$ cat src/rtl/pa_wb_pkg.sv
// Shared types and default widths for the M4 write-back arbiter.
// Optional bypass path is enabled by defining MUL_WB_BYPASS_EN.
package pa_wb_pkg;

    localparam int WORD_SIZE_D       = 32;
    localparam int INSTR_TYPE_SZ_D   = 3;
    localparam int ROB_ENTRY_WIDTH_D = 3;
    localparam int FIFO_DEPTH_D      = 8;
    localparam int M_PIPE_LAT_D      = 4;

    typedef enum logic {
        WB_SRC_ALU = 1'b0,
        WB_SRC_M   = 1'b1
    } wb_src_e;

    typedef struct packed {
        logic [INSTR_TYPE_SZ_D-1:0]   instruction_type;
        logic [WORD_SIZE_D-1:0]       pc;
        logic [WORD_SIZE_D-1:0]       result;
        logic [ROB_ENTRY_WIDTH_D-1:0] rob_id;
    } wb_entry_t;

endpackage

$ cat src/rtl/wb_fifo.sv
// Synchronous FIFO of write-back entries; pop and push together is
// legal at any occupancy, and the popped entry is always the old head.
module wb_fifo
    import pa_wb_pkg::*;
#(
    parameter  int DEPTH = FIFO_DEPTH_D,
    localparam int AW    = $clog2(DEPTH),
    localparam int CW    = AW + 1
) (
    input  logic          clk,
    input  logic          reset_n,
    input  logic          push,
    input  logic          pop,
    input  wb_entry_t     din,
    output wb_entry_t     head,
    output logic [CW-1:0] count,
    output logic          full,
    output logic          empty
);

    wb_entry_t      mem [DEPTH];
    logic [AW-1:0]  rd_ptr;
    logic [AW-1:0]  wr_ptr;
    logic           do_push;
    logic           do_pop;

    assign empty   = (count == '0);
    assign full    = (count == CW'(DEPTH));
    assign do_pop  = pop && !empty;
    assign do_push = push && (!full || do_pop);
    assign head    = mem[rd_ptr];

    // Storage needs no reset: pointers and count define what is valid.
    always_ff @(posedge clk) begin
        if (do_push) begin
            mem[wr_ptr] <= din;
        end
    end

    always_ff @(posedge clk or negedge reset_n) begin
        if (!reset_n) begin
            rd_ptr <= '0;
            wr_ptr <= '0;
            count  <= '0;
        end else begin
            if (do_push) begin
                wr_ptr <= wr_ptr + 1'b1;
            end
            if (do_pop) begin
                rd_ptr <= rd_ptr + 1'b1;
            end
            count <= count + CW'(do_push) - CW'(do_pop);
        end
    end

endmodule

$ cat src/rtl/mul_wb_arbiter.sv
// Owns the single ROB write port: ALU first, then buffered M results.
// Define MUL_WB_BYPASS_EN to let a lone M result skip the FIFO.
module mul_wb_arbiter
    import pa_wb_pkg::*;
#(
    parameter  int WORD_SIZE       = WORD_SIZE_D,
    parameter  int INSTR_TYPE_SZ   = INSTR_TYPE_SZ_D,
    parameter  int ROB_ENTRY_WIDTH = ROB_ENTRY_WIDTH_D,
    parameter  int FIFO_DEPTH      = FIFO_DEPTH_D,
    parameter  int M_PIPE_LAT      = M_PIPE_LAT_D,
    localparam int CW              = $clog2(FIFO_DEPTH) + 1
) (
    input  logic                       clk,
    input  logic                       reset_n,
    input  logic                       m_valid,
    input  logic [INSTR_TYPE_SZ-1:0]   m_instruction_type,
    input  logic [WORD_SIZE-1:0]       m_pc,
    input  logic [WORD_SIZE-1:0]       m_result,
    input  logic [ROB_ENTRY_WIDTH-1:0] m_rob_id,
    input  logic                       alu_valid,
    input  logic [INSTR_TYPE_SZ-1:0]   alu_instruction_type,
    input  logic [WORD_SIZE-1:0]       alu_pc,
    input  logic [WORD_SIZE-1:0]       alu_result,
    input  logic [ROB_ENTRY_WIDTH-1:0] alu_rob_id,
    output logic                       rob_wr_en,
    output logic                       rob_wr_src,
    output logic [INSTR_TYPE_SZ-1:0]   rob_wr_instruction_type,
    output logic [WORD_SIZE-1:0]       rob_wr_pc,
    output logic [WORD_SIZE-1:0]       rob_wr_result,
    output logic [ROB_ENTRY_WIDTH-1:0] rob_wr_id,
    output logic                       m_stall,
    output logic [CW-1:0]              fifo_count,
    output logic                       overflow
);

    localparam int STALL_TH = FIFO_DEPTH - M_PIPE_LAT;

    wb_entry_t m_entry;
    wb_entry_t alu_entry;
    wb_entry_t head;
    wb_entry_t sel_entry;
    wb_src_e   sel_src;
    logic      sel_en;
    logic      push;
    logic      pop;
    logic      bypass;
    logic      drop;
    logic      full;
    logic      empty;
    logic [CW-1:0] next_count;

    assign m_entry = '{
        instruction_type: m_instruction_type,
        pc:               m_pc,
        result:           m_result,
        rob_id:           m_rob_id
    };

    assign alu_entry = '{
        instruction_type: alu_instruction_type,
        pc:               alu_pc,
        result:           alu_result,
        rob_id:           alu_rob_id
    };

    always_comb begin
        pop    = !alu_valid && !empty;
`ifdef MUL_WB_BYPASS_EN
        bypass = !alu_valid && empty && m_valid;
`else
        bypass = 1'b0;
`endif
        push   = m_valid && !bypass;
        drop   = push && full && !pop;
        next_count = fifo_count
                   + CW'(push && !drop)
                   - CW'(pop);
    end

    always_comb begin
        sel_en    = 1'b0;
        sel_src   = WB_SRC_ALU;
        sel_entry = alu_entry;
        unique case (1'b1)
            alu_valid: begin
                sel_en = 1'b1;
            end
            pop: begin
                sel_en    = 1'b1;
                sel_src   = WB_SRC_M;
                sel_entry = head;
            end
            bypass: begin
                sel_en    = 1'b1;
                sel_src   = WB_SRC_M;
                sel_entry = m_entry;
            end
            default: begin
                sel_en = 1'b0;
            end
        endcase
    end

    wb_fifo #(
        .DEPTH (FIFO_DEPTH)
    ) u_fifo (
        .clk     (clk),
        .reset_n (reset_n),
        .push    (push),
        .pop     (pop),
        .din     (m_entry),
        .head    (head),
        .count   (fifo_count),
        .full    (full),
        .empty   (empty)
    );

    // Data registers only load on a write so idle cycles hold the last value.
    always_ff @(posedge clk or negedge reset_n) begin
        if (!reset_n) begin
            rob_wr_en               <= 1'b0;
            rob_wr_src              <= 1'b0;
            rob_wr_instruction_type <= '0;
            rob_wr_pc               <= '0;
            rob_wr_result           <= '0;
            rob_wr_id               <= '0;
            m_stall                 <= 1'b0;
            overflow                <= 1'b0;
        end else begin
            rob_wr_en <= sel_en;
            if (sel_en) begin
                rob_wr_src              <= sel_src;
                rob_wr_instruction_type <= sel_entry.instruction_type;
                rob_wr_pc               <= sel_entry.pc;
                rob_wr_result           <= sel_entry.result;
                rob_wr_id               <= sel_entry.rob_id;
            end
            m_stall  <= (next_count >= CW'(STALL_TH));
            overflow <= overflow | drop;
        end
    end

endmodule

$ cat config.mk
export PLATFORM = asap7
export DESIGN_NAME = mul_wb_arbiter
export DESIGN_NICKNAME = d
export VERILOG_FILES = /design/src/rtl/pa_wb_pkg.sv /design/src/rtl/wb_fifo.sv /design/src/rtl/mul_wb_arbiter.sv
export SDC_FILE = /design/constraint.sdc
export NUM_CORES = 1
export LEC_CHECK = 0
export BUFFER_PORTS_ARGS = -buffer_cell BUFx4_ASAP7_75t_R
export CAP_MARGIN = 20
export CORE_MARGIN = 1
export CORE_UTILIZATION = 37
export CORNER = WC
export DETAILED_ROUTE_END_ITERATION = 10
export MAX_ROUTING_LAYER = M5
export PLACE_DENSITY = 0.53
export SLEW_MARGIN = 40
export SYNTH_ARGS = -nofsm -noshare
export SYNTH_HDL_FRONTEND = slang
export SYNTH_HIERARCHICAL = 1
export SYNTH_MINIMUM_KEEP_SIZE = 0
export SYNTH_SLANG_ARGS = --single-unit
$ cat constraint.sdc
# times in ps, capacitances in fF
create_clock -name clk -period 897 [get_ports clk]
set_input_delay 179.4 -clock clk [delete_from_list [all_inputs] [get_ports clk]]
set_output_delay 179.4 -clock clk [all_outputs]
set_load 5 [all_outputs]
==> Yosys cells after proc, flatten, opt, wreduce, memory -nomap -nowiden <==
Memories as Yosys holds them, arrays and structs flattened.
Cells that the tools add are included.
{ "totals": {"in_bits": 144, "word_cells": 40, "out_inout_bits": 78, "register_bits": 84, "mem_count": 1, "mem_bits_rw": 560} }
{ "memory_table": {"columns": ["name", "words", "width", "read_ports", "rd_ports_with_merged_regs", "write_ports", "line", "rtl"], "rows": [
  ["u_fifo.mem", 8, 70, 1, 0, 1, "wb_fifo.sv:21", "wb_entry_t mem [DEPTH];"]
]} }
{ "op_classes": {"magnitude_cmp": 1, "bitwise": 1, "reduce_logical": 14, "add_sub_neg": 6, "n_mux": 5, "eq_ne": 1} }
{ "ops": {"columns": ["op", "count"], "rows": [
  ["two-way mux 70 bit", 1],
  ["adder 4 x 1 -> 4 bit", 2],
  ["subtractor 4 x 1 -> 4 bit", 2],
  ["adder 3 x 1 -> 3 bit, second input constant", 2],
  ["logical AND 1 bit", 6],
  ["zero test 1 bit", 5],
  ["equality test 4 bit, second input constant", 1],
  ["greater-or-equal comparator 4 x 3 -> 1 bit, second input constant", 1],
  ["zero test 4 bit", 1],
  ["two-way mux 1 bit", 4],
  ["OR reduction 2 bit", 1],
  ["logical OR 1 bit", 1],
  ["bitwise OR 1 bit", 1]
]} }

==> Longest topological paths before layout <==
Gate-level depths: netlist (run 1).
{ "logic_depth": {"ltp_word": 10, "mapped_depth": 10, "ltp_nobuf": 7} }

==> Cells and area by module <==
Netlist (run 1), hierarchy kept.
{ "modules_own_cells": {"columns": ["mod", "instances", "seq_area_each_um2", "area_per_inst_um2", "cells_per_inst"], "rows": [
  ["wb_fifo", 1, 167.087, 407.409, 3030],
  ["mul_wb_arbiter", 1, 28.052, 68.628, 477]
]} }

==> Least setup slack after synthesis (run 1) <==
No wires, ideal clock.
{ "synth_path": {"path_type": "register to register", "start": "reg u_fifo.rd_ptr[1]", "end": "reg rob_wr_pc[2]", "setup_ps": 12.1, "stages_incl_launch_ff": 11, "synth_period_minus_slack_ps": 511.7, "arrival_time_ps": 499.6, "n_path_buf": 3, "setup_slack_ps": 385.3, "required_ps": 884.9, "path_cell_list": "DFFASRHQNx1 -> BUFx2 -> INVx1 -> BUFx2 -> BUFx2 -> OAI21x1 -> AO21x1 -> OA21x2 -> OR2x2 -> OA211x2 -> AO21x1"} }
{ "synth_rtl": {"columns": ["item", "line", "rtl"], "rows": [
  ["start, declared", "wb_fifo.sv:22", "logic [AW-1:0] rd_ptr;"],
  ["start signal, assigned", "wb_fifo.sv:50", "rd_ptr <= rd_ptr + 1'b1;"],
  ["end signal, assigned", "mul_wb_arbiter.sv:134", "rob_wr_pc <= sel_entry.pc;"],
  ["end, declared", "mul_wb_arbiter.sv:28", "output logic [WORD_SIZE-1:0] rob_wr_pc,"]
]} }

==> Worst setup path after layout (run 1) <==
{ "layout_path": {"start": "reg u_fifo.count[1]", "end": "mem u_fifo/mem[7][42] (netlist bit)"} }
{ "layout_via": {"elab_chain_cells": 8, "elab_cells_between_ends": 10, "cone_classes": "eq/ne: 1; mux: 2; reduce/logical: 7"} }
{ "layout_lines": {"columns": ["item", "line", "rtl"], "rows": [
  ["start, declared", "wb_fifo.sv:16", "output logic [CW-1:0] count,"],
  ["start signal, assigned", "wb_fifo.sv:52", "count <= count + CW'(do_push) - CW'(do_pop);"],
  ["zero test 4 bit", "wb_fifo.sv:27", "assign empty = (count == '0);"],
  ["via empty", "mul_wb_arbiter.sv:49", "logic empty;"],
  ["zero test 1 bit", "mul_wb_arbiter.sv:67", "pop = !alu_valid && !empty;"],
  ["logical AND 1 bit", "mul_wb_arbiter.sv:67", null],
  ["via pop", "mul_wb_arbiter.sv:45", "logic pop;"],
  ["logical AND 1 bit", "wb_fifo.sv:29", "assign do_pop = pop && !empty;"],
  ["logical OR 1 bit", "wb_fifo.sv:30", "assign do_push = push && (!full || do_pop);"],
  ["logical AND 1 bit", "wb_fifo.sv:30", null],
  ["two-way mux 1 bit", "wb_fifo.sv:35", "if (do_push) begin"],
  ["two-way mux 1 bit (not written as such)", "wb_fifo.sv:36", "mem[wr_ptr] <= din;"],
  ["end, declared", "wb_fifo.sv:21", null]
]} }
The timed path passes the listed nets, and every way through them passes these cells.

==> results of run 1 <==
-- cell type report --
type                       count  area (um^2)
multi-input combinational   2233        234.3
clock inverter                11        1.094
tap                          331        9.652
sequential                   644        195.1
clock buffer                  61        16.08
fill                        6200        750.3
tie                           84        3.674
timing repair buffer         376        52.30
inverter                     302        13.49
-- cells in the mapped netlist (all sizes together), types with 10 or more instances --
library cell,count
OA31,68
DFFHQN,560
OA211,213
NAND2,219
OAI21,71
INV,302
OR3,74
AO21,634
OA21,77
AND2,144
AND4,10
BUF,326
OR2,140
AND3,75
DFFASRHQN,84
AOI21,490
-- kinds of logic (layout without fill, tap and decap cells) --
group / count (synthesis) / after routing / synth area share
buffers and inverters: 628 / 750 / 0.09779
DFF: 644 / 644 / 0.4099
AOI/OAI and AO/OA: 1553 / 1553 / 0.3643
other: 2 / 84 / 0.0001838
adders and majority gates: 1 / 1 / 0.0004288
xor gates and xnor gates: 7 / 7 / 0.002389
and+or+nand+nor: 672 / 672 / 0.1250
-- state kept, by name, summed over array words and instances (netlist names) --
name                     count
m_stall                      1
u_fifo/rd_ptr                3
u_fifo/count                 4
overflow                     1
rob_wr_src                   1
u_fifo/mem                 560
rob_wr_pc                   32
u_fifo/wr_ptr                3
rob_wr_id                    3
rob_wr_instruction_type      3
rob_wr_result               32
rob_wr_en                    1
-- how the worst min path moves through the flow --
| stage | slack, ps | cells after the start | startpoint | end |
|---|---|---|---|---|
| after floorplan | 96 | 2 | u_fifo/mem[6][0]$_DFFE_PP_ | u_fifo/mem[6][0]$_DFFE_PP_ |
| after global placement | 98 | 2 | u_fifo/mem[6][0]$_DFFE_PP_ | u_fifo/mem[6][0]$_DFFE_PP_ |
| after detailed placement | 99 | 2 | u_fifo/mem[6][59]$_DFFE_PP_ | u_fifo/mem[6][59]$_DFFE_PP_ |
| after CTS | 60 | 1 | reset_n | rob_wr_result[20]$_DFFE_PN0P_ |
| after global routing | 31 | 1 | reset_n | rob_wr_id[2]$_DFFE_PN0P_ |
| final | 45 | 1 | reset_n | rob_wr_id[2]$_DFFE_PN0P_ |
-- cell usage in the layout, fill, tap and decap left out, types with 16 or more instances in the layout --
cell | netlist | routed
DFFHQNx1 | 560 | 560
AOI21x1 | 490 | 490
AO21x2 | 339 | 339
AO21x1 | 295 | 295
INVx1 | 299 | 294
BUFx4 | 0 | 224
NAND2x1 | 218 | 218
OA211x2 | 213 | 213
OR2x2 | 140 | 140
AND2x2 | 137 | 137
DFFASRHQNx1 | 84 | 84
TIEHIx1 | 2 | 84
OA21x2 | 77 | 77
AND3x1 | 75 | 75
OR3x1 | 74 | 74
OAI21x1 | 71 | 71
OA31x2 | 68 | 68
BUFx16f | 0 | 67
BUFx6f | 31 | 30
BUFx12f | 31 | 28
BUFx3 | 29 | 19
BUFx2 | 213 | 18
BUFx5 | 0 | 16
-- worst reg2reg max path, stage by stage, from the launching register on --
cell and delay, ps:
DFFASRHQNx1 130, AND4x1 73, NOR2x1 43, OR5x2 115
BUFx6f 46, BUFx6f 35, BUFx3 63, BUFx3 66
BUFx10 53, BUFx12 51, AND3x1 32, AO21x2 38
-- per-layer routing --
metal	track usage	share of wire
M2	0.2412	0.43
M3	0.1996	0.48
M4	0.02036	0.064
M5	0.02141	0.029
M6	-	0
M7	-	0
-- metrics by stage --
stage	utilization	cells	instance area, um^2	worst slack [ps]	hold WS (ps)
2_1_floorplan	-	3589	479.6	385.3	96.40
6_report	0.4120	4042	525.7	138.4	44.76
5_1_grt	0.4120	4042	525.7	125.0	30.99
3_3_place_gp	0.3804	3880	485.4	125.3	98.03
4_1_cts	0.4062	4013	518.3	180.2	59.88
3_5_place_dp	0.3927	3941	501.1	136.5	98.75
-- power by group --
group	internal, mW	switching [mW]	leakage, nW
Sequential	1.30	0.236	1920
Clock	0.298	0.248	358
Combinational	1.14	0.901	3970
==> flow_metrics.env, run 1 <==
export IMPL_clockBufferDepth=3
export IMPL_critPathMaxFanout=19
export IMPL_rrSetupSlack_ps=138
export IMPL_hold_buffers=0
export IMPL_setup_tns_ps=0
export IMPL_core_area_um2=1276
export IMPL_post_route_drc_count=0
export IMPL_max_freq_mhz=1318
export IMPL_grt_usage=0.1289
export IMPL_h_tree_depth=2
export IMPL_dr_wl_m3_mm=5.811
export IMPL_reg2reg_to="u_fifo/mem[7][42]$_DFFE_PP_"
export IMPL_insertedDiodeCount=0
export IMPL_seq_area_frac_synth=0.4099
export IMPL_grt_start_max_net_pins=76
export IMPL_tightest_slew_ps=188.6
export IMPL_port_buffers=221
export IMPL_end_kind="register"
export IMPL_drt_iter0_drc=624
export IMPL_cts_sinks=644
export IMPL_die_h_um=37.87
export IMPL_total_power_mw=4.127
export IMPL_rr_startpoint="u_fifo/count[1]$_DFF_PN0_"
export IMPL_rsz0062_at_grt="false"
export IMPL_rows=132
export IMPL_path_class="reg2reg"
export IMPL_total_leakage_power_nw=6244
export IMPL_status="completed"
export IMPL_ys_async_sr_fraction=0.1304
export IMPL_cts_tree="done"
export IMPL_synth_cell_types=33
export IMPL_synth_area_top_cells="DFFHQNx1 34%, AOI21x1 12%, AO21x2 7.3%"
export IMPL_vias_per_cell=7.902
export IMPL_drive_gt1_frac=0.3894
export IMPL_m2_length_mm=5.183
export IMPL_max_stage_delay_ps=130
export IMPL_first_pass_iters=4
export IMPL_reg2reg_depth=11
export IMPL_grt_first_pass_wirelength_mm=17.64
export IMPL_hold_violations=0
export IMPL_critical_path_arrival_ps=886
export IMPL_die_w_um=37.87
export IMPL_clk_pin_slew_ps=23
export IMPL_cp_start_kind="register"
export IMPL_crit_family="buffers and inverters"
export IMPL_ctsResizeCount=0
export IMPL_period_share=0.8458
export IMPL_routed_wl_mm=12.12
export IMPL_grt_overflow=0
export IMPL_detail_route_antenna_nets=0
export IMPL_synth_ff_type="DFFHQNx1"
export IMPL_routed_via_count=31940
export IMPL_path_buf_inv=6
export IMPL_synthesis_area_um2=476.0
export IMPL_start_util=0.3731
export IMPL_postSynthAreaPerCell_um2=0.1357
export IMPL_synth_warnings=33
export IMPL_syn2layout_area_growth_pct=10.43
export IMPL_hpwl_mm=7.487
export IMPL_routedWlPerCell_um=2.999
export IMPL_maxSlewViolCount=0
export IMPL_syn_instance_count=3507
export IMPL_synth_top_area_cell="DFFHQNx1"
export IMPL_clockRootBuffer="BUFx8"
export IMPL_peakVddDrop_mv=2.744
export IMPL_critPathCapture="u_fifo/mem[7][42]$_DFFE_PP_"
export IMPL_layout_nets=3826
export IMPL_synth_top_area_share=0.3430
export IMPL_p_per_area_nw_per_um2=7850
export IMPL_worstPathRequired_ps=1024
export IMPL_setup_violations_final=0
export IMPL_gp_congestion=0.5776
export IMPL_path_depth=11
export IMPL_synth_ff_latch_count=644
export IMPL_critPathLaunch="u_fifo/count[1]$_DFF_PN0_"
export IMPL_period_minus_slack_ps=758.6
export IMPL_post_cts_setup_buffer_count=0
export IMPL_wl_m4_um=775
export IMPL_crit_slowest_cell="DFFASRHQNx1"
export IMPL_hp_class="in2async"
export IMPL_die_area_um2=1434
export IMPL_max_slew_margin=0.4105
export IMPL_clock_latency_ps=141
export IMPL_grt_pass1_vias=28470
export IMPL_max_cap_viol_count=0
export IMPL_fin_skew_ps=14.02
export IMPL_cts_buffers=40
export IMPL_crit_path_cell_trace="AND4x1 -> NOR2x1 -> OR5x2 -> BUFx6f -> BUFx6f -> BUFx3 -> BUFx3 -> BUFx10 -> BUFx12 -> AND3x1 -> AO21x2"
export IMPL_ios=222
Note: power is estimated with default switching activity, not from simulation.
==> run 2, diff against run 1 <==
PLACE_DENSITY = 0.55   (was 0.53)
clock period = 640 ps   (was 897 ps; I/O delays follow)
==> run 2 against run 1 <==
  * Wire length rose by 0.26%
  * Critical path depth down 3
  * Count of clock-buffer cells in the layout fell by 3
  * Die area stayed put
  * Global-route usage hardly changed
  * Power increased by 39%
  * Clock power rose by 47%
  * Sequential cell count stayed put
  * Utilization down 0.56 points
  * Register-to-register slack worse by 88 ps
  * Sequential share of layout area increased by 0.52 points
  * Maximum frequency rose by 29%
==> flow_metrics.env, run 2 (same netlist as run 1, synthesis figures left out) <==
export IMPL_crit_family="simple AND/OR/NAND/NOR gates"
export IMPL_rrSetupSlack_ps=50
export IMPL_crit_slowest_cell="OR5x2"
export IMPL_reg2reg_to="u_fifo/mem[0][23]$_DFFE_PP_"
export IMPL_die_w_um=37.87
export IMPL_start_util=0.3731
export IMPL_routedWlPerCell_um=3.012
export IMPL_crit_path_cell_trace="AND4x1 -> NOR2x1 -> OR5x2 -> BUFx5 -> BUFx16f -> BUFx12f -> AOI21x1 -> AO21x2"
export IMPL_layout_nets=3819
export IMPL_end_kind="register"
export IMPL_max_stage_delay_ps=143
export IMPL_total_power_mw=5.750
export IMPL_drive_gt1_frac=0.3882
export IMPL_nFillCells=6113
export IMPL_grt_usage=0.1291
export IMPL_fin_hold_ws_ps=20.30
export IMPL_vias_per_cell=7.956
export IMPL_max_freq_mhz=1696
export IMPL_worstPathRequired_ps=752
export IMPL_tightest_slew_ps=175.6
export IMPL_die_area_um2=1434
export IMPL_detail_route_antenna_nets=0
export IMPL_rsz0062_at_grt="false"
export IMPL_total_leakage_power_nw=5949
export IMPL_reg2reg_depth=8
export IMPL_reg_top3="u_fifo/mem: 560 flops, rob_wr_pc: 32 flops, rob_wr_result: 32 flops"
export IMPL_period_minus_slack_ps=589.6
export IMPL_h_tree_depth=2
export IMPL_p_per_area_nw_per_um2=11090
export IMPL_rr_startpoint="u_fifo/count[0]$_DFF_PN0_"
export IMPL_insertedDiodeCount=0
export IMPL_max_slew_margin=0.4512
export IMPL_hold_violations=0
export IMPL_path_class="reg2reg"
export IMPL_rows=132
export IMPL_peakVddDrop_mv=4.909
export IMPL_path_buf_inv=3
export IMPL_routed_wl_mm=12.15
export IMPL_clockRootBuffer="BUFx8"
export IMPL_cts_sinks=644
export IMPL_maxSlewViolCount=0
export IMPL_clk_pin_slew_ps=25
export IMPL_clock_latency_ps=141
export IMPL_syn2layout_area_growth_pct=8.919
export IMPL_period_share=0.9213
export IMPL_core_area_um2=1276
export IMPL_gp_congestion=0.5769
export IMPL_final_core_util=0.4063
export IMPL_cts_tree="done"
export IMPL_mostFrequentLayoutCells="560 x DFFHQNx1, 490 x AOI21x1, 339 x AO21x2, 295 x AO21x1, 294 x INVx1"
export IMPL_first_pass_iters=4
export IMPL_multi_input_area_um2=234.3
export IMPL_fin_skew_ps=14.74
export IMPL_fin_cells=4035
export IMPL_setup_tns_ps=0
export IMPL_grt_start_max_net_pins=75
export IMPL_hp_class="in2async"
export IMPL_critPathMaxFanout=21
export IMPL_cp_start_kind="register"
export IMPL_ios=222
export IMPL_setup_violations_final=0
export IMPL_seq_area_um2=195.1
export IMPL_port_buffers=221
export IMPL_hpwl_mm=7.575
export IMPL_drt_iter0_drc=718
export IMPL_grt_pass1_vias=28080
export IMPL_grt_first_pass_wirelength_mm=17.66
export IMPL_regMostFlops="u_fifo/mem"
export IMPL_post_cts_setup_buffer_count=0
export IMPL_final_common_cell="DFFHQNx1"
export IMPL_critical_path_arrival_ps=702
export IMPL_dp_cells=3943
export IMPL_routed_via_count=32100
export IMPL_clockBufferDepth=3
export IMPL_grt_overflow=0
export IMPL_largest_reg_flops=560
export IMPL_post_route_drc_count=0
export IMPL_status="completed"
export IMPL_die_h_um=37.87
export IMPL_cts_buffers=40
export IMPL_max_cap_viol_count=0
-- run 2: changes by cell type in the layout (fill, tap and decap cells not counted), moves of 3 or more --
cell,change
BUFx10,-4
BUFx5,+3
BUFx16f,-17
BUFx2,+18
INVx5,+4
BUFx6f,+17
BUFx24,+4
BUFx12f,-19
BUFx12,-7
-- run 2: worst max path at each step --
stage | slack (ps) | from | cells past startpoint | endpoint
floorplan | 128 | u_fifo/rd_ptr[1]$_DFFE_PN0P_ | 10 | rob_wr_pc[2]$_DFFE_PN0P_
global placement | 61 | alu_valid | 7 | u_fifo/mem[3][54]$_DFFE_PP_
detailed placement | 63 | alu_valid | 7 | u_fifo/mem[7][56]$_DFFE_PP_
CTS | 60 | u_fifo/count[0]$_DFF_PN0_ | 7 | u_fifo/mem[7][53]$_DFFE_PP_
global route | 41 | u_fifo/count[0]$_DFF_PN0_ | 8 | u_fifo/mem[7][27]$_DFFE_PP_
finish | 50 | u_fifo/count[0]$_DFF_PN0_ | 8 | u_fifo/mem[0][23]$_DFFE_PP_
-- run 2: repair_timing --
item	in CTS	in global routing
hold buffers	0	1
hold endpoints to repair	0	12
resized for setup	0	0
-- run 2: report_power, final --
group / internal, mW / switching, mW
logic: 1.53 / 1.26
clock network: 0.446 / 0.355
registers: 1.82 / 0.326
total: 3.80 / 1.94
-- run 2: final cells by class --
type / count / share of cell area
Clock inverter: 14 / 0.002784
Clock buffer: 58 / 0.03245
Tap cell: 331 / 0.01862
Timing Repair Buffer: 369 / 0.08487
Sequential cell: 644 / 0.3764
Inverter: 302 / 0.02601
Multi-Input combinational cell: 2233 / 0.4518
Tie cell: 84 / 0.007086
-- run 2: routing by layer --
| metal | vias to the layer above | wire [um] | global-route usage |
|---|---|---|---|
| M4 | 207 | 697 | 0.01398 |
| M7 | - | 0 | - |
| M2 | 18440 | 5314 | 0.2509 |
| M6 | 0 | 0 | - |
| M3 | 1276 | 5791 | 0.1966 |
| M5 | 0 | 350 | 0.02207 |
| M1 | 12180 | - | - |
-- run 2: per-stage QoR --
stage | worst slack [ps] | area (um^2)
after global routing | 41.19 | 518.5
after detailed placement | 62.94 | 495.4
after CTS | 59.76 | 513.6
after floorplan | 128.3 | 479.6
after global placement | 60.57 | 490.5
final | 50.35 | 518.5
==> run 3, diff against run 2 <==
CORE_UTILIZATION = 25   (was 37)
CTS_BUF_LIST = BUFx4_ASAP7_75t_R BUFx8_ASAP7_75t_R   (was default)
PLACE_DENSITY = 0.41   (was 0.55)
==> run 3 against run 2 <==
  * Register-to-register slack better by 4 ps
  * Via count up 1.6%
  * Non-clock buffer count up 19
  * Power up 3.1%
  * Global-route usage down 2.5 points
  * Sequential cell count unchanged
  * Largest power group unchanged
  * Clock skew down 2.3 ps
  * Highest routed layer unchanged
  * Sequential power about the same
  * First-iteration DRC count down 24%
  * Critical path type unchanged
==> flow_metrics.env, run 3 (same netlist as run 1, synthesis figures left out) <==
export IMPL_grt_first_pass_wirelength_mm=20.07
export IMPL_gr_usage_m2=0.1925
export IMPL_hold_violations=0
export IMPL_fin_cells=4228
export IMPL_max_slew_margin=0.4101
export IMPL_cts_buffers=92
export IMPL_clock_latency_ps=144
export IMPL_crit_path_cell_trace="AND4x1 -> NOR2x1 -> OR5x2 -> BUFx6f -> BUFx16f -> BUFx16f -> AND3x1 -> AO21x2"
export IMPL_m4_usage=0.01685
export IMPL_setup_violations_final=0
export IMPL_dp_cells=4037
export IMPL_port_buffers=221
export IMPL_design_area_um2=530.7
export IMPL_clk_pin_slew_ps=22
export IMPL_grt_start_max_net_pins=74
export IMPL_mostFrequentLayoutCells="560 x DFFHQNx1, 490 x AOI21x1, 339 x AO21x2, 295 x AO21x1, 294 x INVx1"
export IMPL_final_common_cell="DFFHQNx1"
export IMPL_clockBufferDepth=3
export IMPL_globalRoutem3Util=0.1609
export IMPL_end_kind="register"
export IMPL_critPathMaxFanout=25
export IMPL_post_route_drc_count=0
export IMPL_worst_path_most_repeated_cell="BUFx16f"
export IMPL_grt_overflow=0
export IMPL_hpwl_mm=8.836
export IMPL_vias_per_cell=7.716
export IMPL_crit_slowest_cell="OR5x2"
export IMPL_rsz0062_at_grt="false"
export IMPL_h_tree_depth=3
export IMPL_p_per_area_nw_per_um2=11170
export IMPL_grt_pass1_vias=29580
export IMPL_cts_tree="done"
export IMPL_tightest_slew_ps=188.8
export IMPL_largest_reg_flops=560
export IMPL_routed_wl_mm=14.19
export IMPL_cp_start_kind="register"
export IMPL_post_cts_setup_buffer_count=0
export IMPL_max_cap_viol_count=0
export IMPL_holdPathEnd="rob_wr_pc[6]$_DFFE_PN0P_"
export IMPL_fin_skew_ps=12.43
export IMPL_maxSlewViolCount=0
export IMPL_die_area_um2=2083
export IMPL_gp_congestion=0.5695
export IMPL_total_leakage_power_nw=6108
export IMPL_status="completed"
export IMPL_max_freq_mhz=1708
export IMPL_hp_class="in2reg"
export IMPL_regMostFlops="u_fifo/mem"
export IMPL_die_h_um=45.64
export IMPL_critical_path_arrival_ps=716
export IMPL_dpl_cell_area_um2=500.2
export IMPL_path_class="reg2reg"
export IMPL_drt_iter0_drc=548
export IMPL_max_stage_delay_ps=140
export IMPL_insertedDiodeCount=0
export IMPL_period_share=0.9149
export IMPL_grt_usage=0.1040
export IMPL_core_area_um2=1894
export IMPL_layout_nets=3890
export IMPL_drive_gt1_frac=0.4076
export IMPL_routed_via_count=32630
export IMPL_min_path_cells=2
export IMPL_reg2reg_to="u_fifo/mem[7][29]$_DFFE_PP_"
export IMPL_first_pass_iters=4
export IMPL_reg2reg_depth=8
export IMPL_cts_sinks=644
export IMPL_clockRootBuffer="BUFx8"
export IMPL_reg_top3="u_fifo/mem: 560 flops, rob_wr_pc: 32 flops, rob_wr_result: 32 flops"
export IMPL_die_w_um=45.64
export IMPL_rrSetupSlack_ps=54
export IMPL_ios=222
export IMPL_start_util=0.2513
export IMPL_syn2layout_area_growth_pct=11.49
export IMPL_setup_tns_ps=0
export IMPL_min_from="alu_pc[6]"
export IMPL_peakVddDrop_mv=3.098
export IMPL_busiest_layer="M2"
export IMPL_worstPathRequired_ps=770
export IMPL_period_minus_slack_ps=585.6
export IMPL_rr_startpoint="u_fifo/count[0]$_DFF_PN0_"
export IMPL_detail_route_antenna_nets=0
export IMPL_rows=161
export IMPL_routedWlPerCell_um=3.356
export IMPL_nFillCells=8496
-- run 3: cell count changes in the layout (fill, tap and decap cells not counted), moves of 4 or more --
| cell | previous run | this run |
|---|---|---|
| BUFx4 | 222 | 259 |
| INVx2 | 2 | 8 |
| BUFx8 | 6 | 119 |
| BUFx2 | 36 | 30 |
| BUFx4f | 5 | 0 |
| INVx4 | 5 | 10 |
| INVx3 | 8 | 4 |
| BUFx24 | 7 | 0 |
| BUFx16f | 50 | 15 |
| BUFx3 | 17 | 30 |
| BUFx5 | 19 | 26 |
| INVx5 | 6 | 1 |
-- run 3: how the worst max path moves through the flow --
stage / slack (ps) / from / endpoint / cells past startpoint
after floorplan: 128 / u_fifo/rd_ptr[1]$_DFFE_PN0P_ / rob_wr_pc[2]$_DFFE_PN0P_ / 10
after global placement: 51 / alu_valid / rob_wr_result[1]$_DFFE_PN0P_ / 6
after detailed placement: 53 / alu_valid / u_fifo/mem[7][7]$_DFFE_PP_ / 6
after CTS: 58 / u_fifo/count[0]$_DFF_PN0_ / u_fifo/mem[7][10]$_DFFE_PP_ / 6
after global routing: 41 / u_fifo/count[0]$_DFF_PN0_ / u_fifo/mem[7][10]$_DFFE_PP_ / 6
final: 54 / u_fifo/count[0]$_DFF_PN0_ / u_fifo/mem[7][29]$_DFFE_PP_ / 8
-- run 3: metal layers --
| layer | part of all wire | vias to the layer above | wire length [um] |
|---|---|---|---|
| M7 | 0 | - | 0 |
| M5 | 0.029 | 0 | 411 |
| M1 | - | 12370 | - |
| M6 | 0 | 0 | 0 |
| M4 | 0.053 | 264 | 747 |
| M3 | 0.48 | 1072 | 6777 |
| M2 | 0.44 | 18920 | 6252 |
-- run 3: worst max-delay path: cells and delay by family, from the launching register on --
family	cells	cell delay, ps
flip-flops	1	88
AND/OR/NAND/NOR	4	257
buffers and inverters	3	149
AO/OA/AOI/OAI	1	37
-- run 3: layout make-up --
cell class              count  area (um^2)  share of cell area
clock inverters            17        1.341            0.002527
multi-input cells        2233        234.3              0.4414
well taps                 403        11.75             0.02214
repair buffers            388        46.35             0.08734
tie cells                  84        3.674            0.006923
flip-flops and latches    644        195.1              0.3677
clock buffers             157        24.70             0.04654
inverters                 302        13.49             0.02541
-- run 3: metrics by stage --
step                      hold WS [ps]  setup slack, ps  utilization  power [mW]
final                            27.20            54.44       0.2802       5.929
after global routing             7.469            41.15       0.2802       6.182
after CTS                        6.341            58.23       0.2779       5.969
after detailed placement         98.70            53.21       0.2641       5.020
after global placement           97.80            51.07       0.2614       4.979
after floorplan                  96.40            128.3            -       4.533
-- run 3: report_power, final --
group          switching (mW)  internal [mW]
Clock                   0.379          0.579
Sequential              0.325           1.82
Combinational            1.28           1.53
-- run 3: repair_timing --
| item | 4_1_cts | 5_1_grt |
|---|---|---|
| endpoints found under the hold margin | 9 | 0 |
| resized for setup | 0 | 0 |
| hold buffers | 2 | 0 |
